$ cat config.mk
export PLATFORM = asap7
export DESIGN_NAME = accumulator_scheduler_flat
export DESIGN_NICKNAME = d
export VERILOG_FILES = /design/src/rtl/accumulator_scheduler_if.sv /design/src/rtl/accumulator_scheduler.sv /design/src/flat_wrapper.sv
export SDC_FILE = /design/constraint.sdc
export NUM_CORES = 1
export LEC_CHECK = 0
export BUFFER_PORTS_ARGS = -buffer_cell BUFx4_ASAP7_75t_R
export CAP_MARGIN = 10
export CORE_UTILIZATION = 49
export CORNER = TC
export CTS_CLUSTER_SIZE = 25
export DETAILED_ROUTE_END_ITERATION = 10
export PLACE_DENSITY = 0.95
export SETUP_SLACK_MARGIN = 20.0
export SKIP_CTS_REPAIR_TIMING = 1
export SLEW_MARGIN = 5
export SYNTH_ARGS = -nofsm -noshare
export SYNTH_HDL_FRONTEND = slang
export SYNTH_SLANG_ARGS = --single-unit
$ cat constraint.sdc
# times in ps, capacitances in fF
create_clock -name clk -period 610 [get_ports clk]
set_input_delay 122 -clock clk [delete_from_list [all_inputs] [get_ports clk]]
set_output_delay 122 -clock clk [all_outputs]
set_load 1 [all_outputs]
$ cat src/rtl/accumulator_scheduler_if.sv
// Request lanes and drain stream of the accumulator scheduler.
// Valid/ready: a beat transfers at a rising edge where valid and ready are both high;
// valid never waits on ready, and a raised valid holds, with its payload stable, until the beat transfers.
interface accumulator_scheduler_if #(
    parameter int NUM_REQ = 4,
    parameter int RW      = 8,
    parameter int DW      = 16,
    parameter int EW      = 3
);
    logic [NUM_REQ-1:0]    req_valid;
    logic [NUM_REQ*RW-1:0] req_row;
    logic [NUM_REQ*DW-1:0] req_data;
    logic [NUM_REQ-1:0]    req_ready;
    logic                  drain_valid;
    logic [DW-1:0]         drain_data;
    logic [EW-1:0]         drain_entry;
    logic                  drain_ready;

    modport master (
        output req_valid, req_row, req_data, drain_ready,
        input  req_ready, drain_valid, drain_data, drain_entry
    );

    modport slave (
        input  req_valid, req_row, req_data, drain_ready,
        output req_ready, drain_valid, drain_data, drain_entry
    );
endinterface

$ cat src/rtl/accumulator_scheduler.sv
// Round-robin write arbiter and tile sequencer (accumulate, drain, clear) for one accumulator buffer.
module accumulator_scheduler #(
    parameter int NUM_REQ                = 4,
    parameter int TILE_SIZE              = 256,
    parameter int BUFFER_WIDTH           = 8,
    parameter int SMALLEST_ELEMENT_WIDTH = 4,
    localparam int RW = $clog2(TILE_SIZE),
    localparam int DW = 4 * SMALLEST_ELEMENT_WIDTH,
    localparam int EW = $clog2(BUFFER_WIDTH)
) (
    input  logic                  clk,
    input  logic                  reset_n,
    input  logic                  tile_start,
    input  logic                  tile_end,
    input  logic [1:0]            bitwidth_in,
    accumulator_scheduler_if.slave bus,
    output logic [RW-1:0]         buffer_row_write,
    output logic [RW-1:0]         buffer_column_write,
    output logic [DW-1:0]         buffer_data_write,
    output logic                  buffer_write_enable,
    output logic [1:0]            bitwidth,
    output logic                  transfer,
    output logic [EW-1:0]         buffer_bank_entry,
    input  logic [DW-1:0]         buffer_data_read,
    output logic                  tile_done,
    output logic                  cfg_error,
    output logic                  busy,
    output logic [2:0]            state_dbg
);
    localparam int LW    = $clog2(NUM_REQ);
    localparam int TOTAL = BUFFER_WIDTH * SMALLEST_ELEMENT_WIDTH;

    typedef enum logic [2:0] {IDLE, ACCUM, FLUSH, DRAIN, CLEAR} state_t;

    state_t               state, state_next;
    logic [LW-1:0]        rr_ptr;
    logic [LW-1:0]        probe;
    logic [LW-1:0]        grant_idx;
    logic                 grant_any;
    logic [NUM_REQ-1:0]   grant;
    logic [EW-1:0]        entry;
    logic [31:0]          n_entries;
    logic                 entry_last;
    logic                 start_ok;
    logic                 start_bad;

    assign start_ok   = (state == IDLE) && tile_start && (bitwidth_in != 2'd3);
    assign start_bad  = (state == IDLE) && tile_start && (bitwidth_in == 2'd3);
    assign n_entries  = TOTAL >> (2 + bitwidth);
    assign entry_last = (32'(entry) == n_entries - 32'd1);

    // Search starts at rr_ptr; NUM_REQ is a power of two so the index wraps on its own.
    always_comb begin
        grant     = '0;
        grant_idx = '0;
        grant_any = 1'b0;
        probe     = '0;
        if (state == ACCUM && !tile_end) begin
            for (int k = 0; k < NUM_REQ; k++) begin
                probe = rr_ptr + k[LW-1:0];
                if (!grant_any && bus.req_valid[probe]) begin
                    grant_any = 1'b1;
                    grant_idx = probe;
                end
            end
        end
        if (grant_any) grant[grant_idx] = 1'b1;
    end

    always_ff @(posedge clk or negedge reset_n) begin
        if (!reset_n) state <= IDLE;
        else          state <= state_next;
    end

    always_comb begin
        state_next = state;
        case (state)
            IDLE:    if (start_ok) state_next = ACCUM;
            ACCUM:   if (tile_end) state_next = FLUSH;
            FLUSH:   state_next = DRAIN;
            DRAIN:   if (bus.drain_ready && entry_last) state_next = CLEAR;
            CLEAR:   state_next = IDLE;
            default: state_next = IDLE;
        endcase
    end

    always_ff @(posedge clk or negedge reset_n) begin
        if (!reset_n) begin
            rr_ptr              <= '0;
            buffer_row_write    <= '0;
            buffer_column_write <= '0;
            buffer_data_write   <= '0;
            buffer_write_enable <= 1'b0;
            bitwidth            <= 2'd0;
            entry               <= '0;
            cfg_error           <= 1'b0;
        end else begin
            buffer_write_enable <= grant_any;
            cfg_error           <= start_bad;
            if (grant_any) begin
                rr_ptr              <= grant_idx + LW'(1);
                buffer_row_write    <= bus.req_row[grant_idx*RW +: RW];
                buffer_data_write   <= bus.req_data[grant_idx*DW +: DW];
                buffer_column_write <= RW'(grant_idx);
            end
            if (start_ok) begin
                bitwidth <= bitwidth_in;
                entry    <= '0;
            end else if (state == DRAIN && bus.drain_ready) begin
                entry <= entry + EW'(1);
            end
        end
    end

    assign bus.req_ready   = grant;
    assign bus.drain_valid = (state == DRAIN);
    assign bus.drain_entry = entry;
    // Gated so the stream reads zero outside DRAIN, whatever the buffer presents.
    assign bus.drain_data  = (state == DRAIN) ? buffer_data_read : '0;
    assign buffer_bank_entry = entry;
    assign transfer  = (state == CLEAR);
    assign tile_done = (state == CLEAR);
    assign busy      = (state != IDLE);
    assign state_dbg = state;
endmodule

$ cat src/flat_wrapper.sv
// flat-port wrapper written by rule: the top's interface ports become plain ports
module accumulator_scheduler_flat 
#(
    parameter int NUM_REQ                = 4,
    parameter int TILE_SIZE              = 256,
    parameter int BUFFER_WIDTH           = 8,
    parameter int SMALLEST_ELEMENT_WIDTH = 4,
    localparam int RW = $clog2(TILE_SIZE),
    localparam int DW = 4 * SMALLEST_ELEMENT_WIDTH,
    localparam int EW = $clog2(BUFFER_WIDTH)
)
  (clk, reset_n, tile_start, tile_end, bitwidth_in, buffer_row_write, buffer_column_write, buffer_data_write, buffer_write_enable, bitwidth, transfer, buffer_bank_entry, buffer_data_read, tile_done, cfg_error, busy, state_dbg, bus_req_valid, bus_req_row, bus_req_data, bus_drain_ready, bus_req_ready, bus_drain_valid, bus_drain_data, bus_drain_entry);
  accumulator_scheduler_if #(.NUM_REQ(NUM_REQ), .RW((8)), .DW((16)), .EW((3))) bus_i ();
  input  logic clk;
  input  logic reset_n;
  input  logic tile_start;
  input  logic tile_end;
  input  logic [1:0] bitwidth_in;
  output logic [RW-1:0] buffer_row_write;
  output logic [RW-1:0] buffer_column_write;
  output logic [DW-1:0] buffer_data_write;
  output logic buffer_write_enable;
  output logic [1:0] bitwidth;
  output logic transfer;
  output logic [EW-1:0] buffer_bank_entry;
  input  logic [DW-1:0] buffer_data_read;
  output logic tile_done;
  output logic cfg_error;
  output logic busy;
  output logic [2:0] state_dbg;
  input wire logic [$bits(bus_i.req_valid)-1:0] bus_req_valid;
  input wire logic [$bits(bus_i.req_row)-1:0] bus_req_row;
  input wire logic [$bits(bus_i.req_data)-1:0] bus_req_data;
  input wire logic [$bits(bus_i.drain_ready)-1:0] bus_drain_ready;
  output wire logic [$bits(bus_i.req_ready)-1:0] bus_req_ready;
  output wire logic [$bits(bus_i.drain_valid)-1:0] bus_drain_valid;
  output wire logic [$bits(bus_i.drain_data)-1:0] bus_drain_data;
  output wire logic [$bits(bus_i.drain_entry)-1:0] bus_drain_entry;
  assign bus_i.req_valid = bus_req_valid;
  assign bus_i.req_row = bus_req_row;
  assign bus_i.req_data = bus_req_data;
  assign bus_i.drain_ready = bus_drain_ready;
  assign bus_req_ready = bus_i.req_ready;
  assign bus_drain_valid = bus_i.drain_valid;
  assign bus_drain_data = bus_i.drain_data;
  assign bus_drain_entry = bus_i.drain_entry;
  accumulator_scheduler #(.NUM_REQ(NUM_REQ), .TILE_SIZE(TILE_SIZE), .BUFFER_WIDTH(BUFFER_WIDTH), .SMALLEST_ELEMENT_WIDTH(SMALLEST_ELEMENT_WIDTH)) u_core (.clk(clk), .reset_n(reset_n), .tile_start(tile_start), .tile_end(tile_end), .bitwidth_in(bitwidth_in), .bus(bus_i), .buffer_row_write(buffer_row_write), .buffer_column_write(buffer_column_write), .buffer_data_write(buffer_data_write), .buffer_write_enable(buffer_write_enable), .bitwidth(bitwidth), .transfer(transfer), .buffer_bank_entry(buffer_bank_entry), .buffer_data_read(buffer_data_read), .tile_done(tile_done), .cfg_error(cfg_error), .busy(busy), .state_dbg(state_dbg));
endmodule
==> impl_metrics.ini <==
[synthesis]
yosysWarnings = 1
synth-seq-area-share_pct = 37.0
syn-cell-area_um2 = 38.9
synth_top_area_share_pct = 37.0
yosysTopAreaCell = DFFASRHQNx1
syn-instance-count = 298
synth_area_leaders = DFFASRHQNx1 (37%), AND2x2 (9.7%), AO21x1 (8.8%)
ys_types = 33
ys_ff_latch = 38
async_flop_share_pct = 100
synth_ff_type = DFFASRHQNx1
synth_area_per_cell_um2 = 0.131

[timing]
hold_violations = 0
fin_setup_tns_ps = 0
rsz0062_at_grt = false
fin_crit_sh_pct = 80.5
max_clock_freq_mhz = 2040
layout_min_cycle_time_ps = 491
setup_viol = 0
whs_ps = 58.2
slew_headroom_pct = 63.0
fin_skew_ps = 5.32
setup_ws_ps = 119
finalMaxSlewViolations = 0
worstMarginPinSlew_ps = 118

[clocking]
cts_max_path_buffers = 2
insertion_delay_ps = 55
clkTransAtPathRegs_ps = 37
h-tree-depth = 2
cts_root_buffer = BUFx2
cts_made_buffers = 5
clock_sinks = 38
cts_tree = done

[final_layout]
nNetsFinal = 628
multi_input_area_um2 = 20.0
seqCellArea_um2 = 14.4
n_antenna_cell = 0
fillers = 378
syn_to_final_growth_pct = 54.4
utilization_pct = 78.6
drive_gt1_share_pct = 58.3
fin_cells = 570
stdcell_area_um2 = 60.1

[grt]
grt_pass1_vias = 3799
grt_max_degree = 39
grt_overflow_total = 0
track_usage_pct = 11.6
grt_pass1_wl_mm = 1.79

[placed_design]
dpl_worst_slack_ps = 122
place_inst = 562
port_buffers = 185
gp_congestion = 0.552
dpl.hpwl_um = 970
dpl_cell_area_um2 = 59.3

[drt]
drc = 0
m2_length_um = 355
drt-wirelength-per-cell_um = 1.99
routed_wl_mm = 1.13
dr_wl_m4_um = 157
vias = 3725
dr.pass1.iters = 4
detail_route.vias_per_cell = 6.54
drtIter0Drc = 85
antenna_left = 0
wl_m3_um = 513

[outcome]
status = finished, final reports clean

[setup_path]
cp.required_ps = 488
reg2reg_slack_ps = 264
cp-end-kind = output port
worst-path-max-fanout = 20
critPathLaunchType = input port
crit_type = input port to output port
critPathArrivalTime_ps = 369

[die]
io-pin-count = 192
fp.dieH_um = 10.9
initial_core_util_pct = 50.9
row_count = 32
die_area_um2 = 119
core_um2 = 76.5
die_w_um = 10.9

[min_path]
hp-class = register to register

[pwr]
power.total_mw = 0.527
max-vdd-ir-drop_uv = 2670
powerDensity_nw_per_um2 = 8760
power_leakage_nw = 51.1

[run]
drv_cap = 0
## where the power goes
group	switching [mW]	internal [mW]
registers	0.0207	0.122
logic	0.138	0.199
clock network	0.0255	0.0214
## registers in the layout (all words and copies together) (netlist names)
signal / cells
u_core.rr_ptr: 2
u_core.state_dbg: 3
u_core.bitwidth: 2
u_core.buffer_data_write: 16
u_core.buffer_write_enable: 1
u_core.buffer_bank_entry: 3
u_core.buffer_column_write: 2
u_core.cfg_error: 1
u_core.buffer_row_write: 8
## worst max-delay path: stages
cell     delay [ps]
BUFx4            22
INVx1            11
AND4x1           63
OA211x2          51
AND2x2           54
BUFx4            42
## cell families (layout without fill, tap and decap cells)
group / count (synthesis) / in the layout / share of synthesized area (%)
AOI/OAI and AO/OA: 102 / 102 / 32.1
and+or+nand+nor: 80 / 80 / 18.5
buffers and inverters: 74 / 240 / 11.3
DFF: 38 / 38 / 37.0
other: 2 / 44 / 0.225
xor gates and xnor gates: 2 / 2 / 0.824
## path summary, 6_finish.rpt
kind                       cells after the start                       endpoint                           from
min in group asynchronous                      1               u_core.rr_ptr[1]                        reset_n
min reg2reg                                    1  u_core.buffer_column_write[0]  u_core.buffer_column_write[0]
min                                            1  u_core.buffer_column_write[0]  u_core.buffer_column_write[0]
max reg2reg                                    6   u_core.buffer_data_write[10]            u_core.state_dbg[0]
max                                            6               bus_req_ready[3]                       tile_end
max in group asynchronous                      1    u_core.buffer_bank_entry[2]                        reset_n
## layer usage
layer  track usage [%]  vias to the layer above  share of wire (%)
M1                   -                     1399                  -
M2                22.2                     1864                 31
M3                22.5                      348                 45
M4                5.95                      109                 14
M5                6.88                        5                9.3
M6                   0                        0              0.088
M7                   0                        -                  0
## cell usage in the layout (no fill, tap or decap), types with 2 or more instances in the layout
master	n
DFFASRHQNx1	38
AO222x2	19
NAND2x1	5
AND2x2	43
OA211x2	3
NOR2x1	2
BUFx2	5
INVx4	2
INVx1	44
OA31x2	5
OR4x1	2
AOI21x1	3
OR3x1	4
AND3x1	18
OA21x2	16
TIEHIx1	38
BUFx4	185
OAI21x1	7
XNOR2x2	2
OA22x2	8
AO21x1	39
TIELOx1	6
## cell type report
class	count	share of cell area [%]
flip-flops and latches	38	24.0
clock inverters	1	0.146
tie cells	44	3.20
clock buffers	7	1.24
repair buffers	186	31.6
well taps	64	3.10
inverters	46	3.47
multi-input cells	184	33.3
## synthesized netlist by cell type (5+ instances only)
library cell	n
AND2x2	43
AND3x1	18
AO21x1	39
AO222x2	19
BUFx2	22
DFFASRHQNx1	38
INVx1	44
NAND2x1	5
OA21x2	16
OA22x2	8
OA31x2	5
OAI21x1	7
Power figures use the tool's default switching activity.
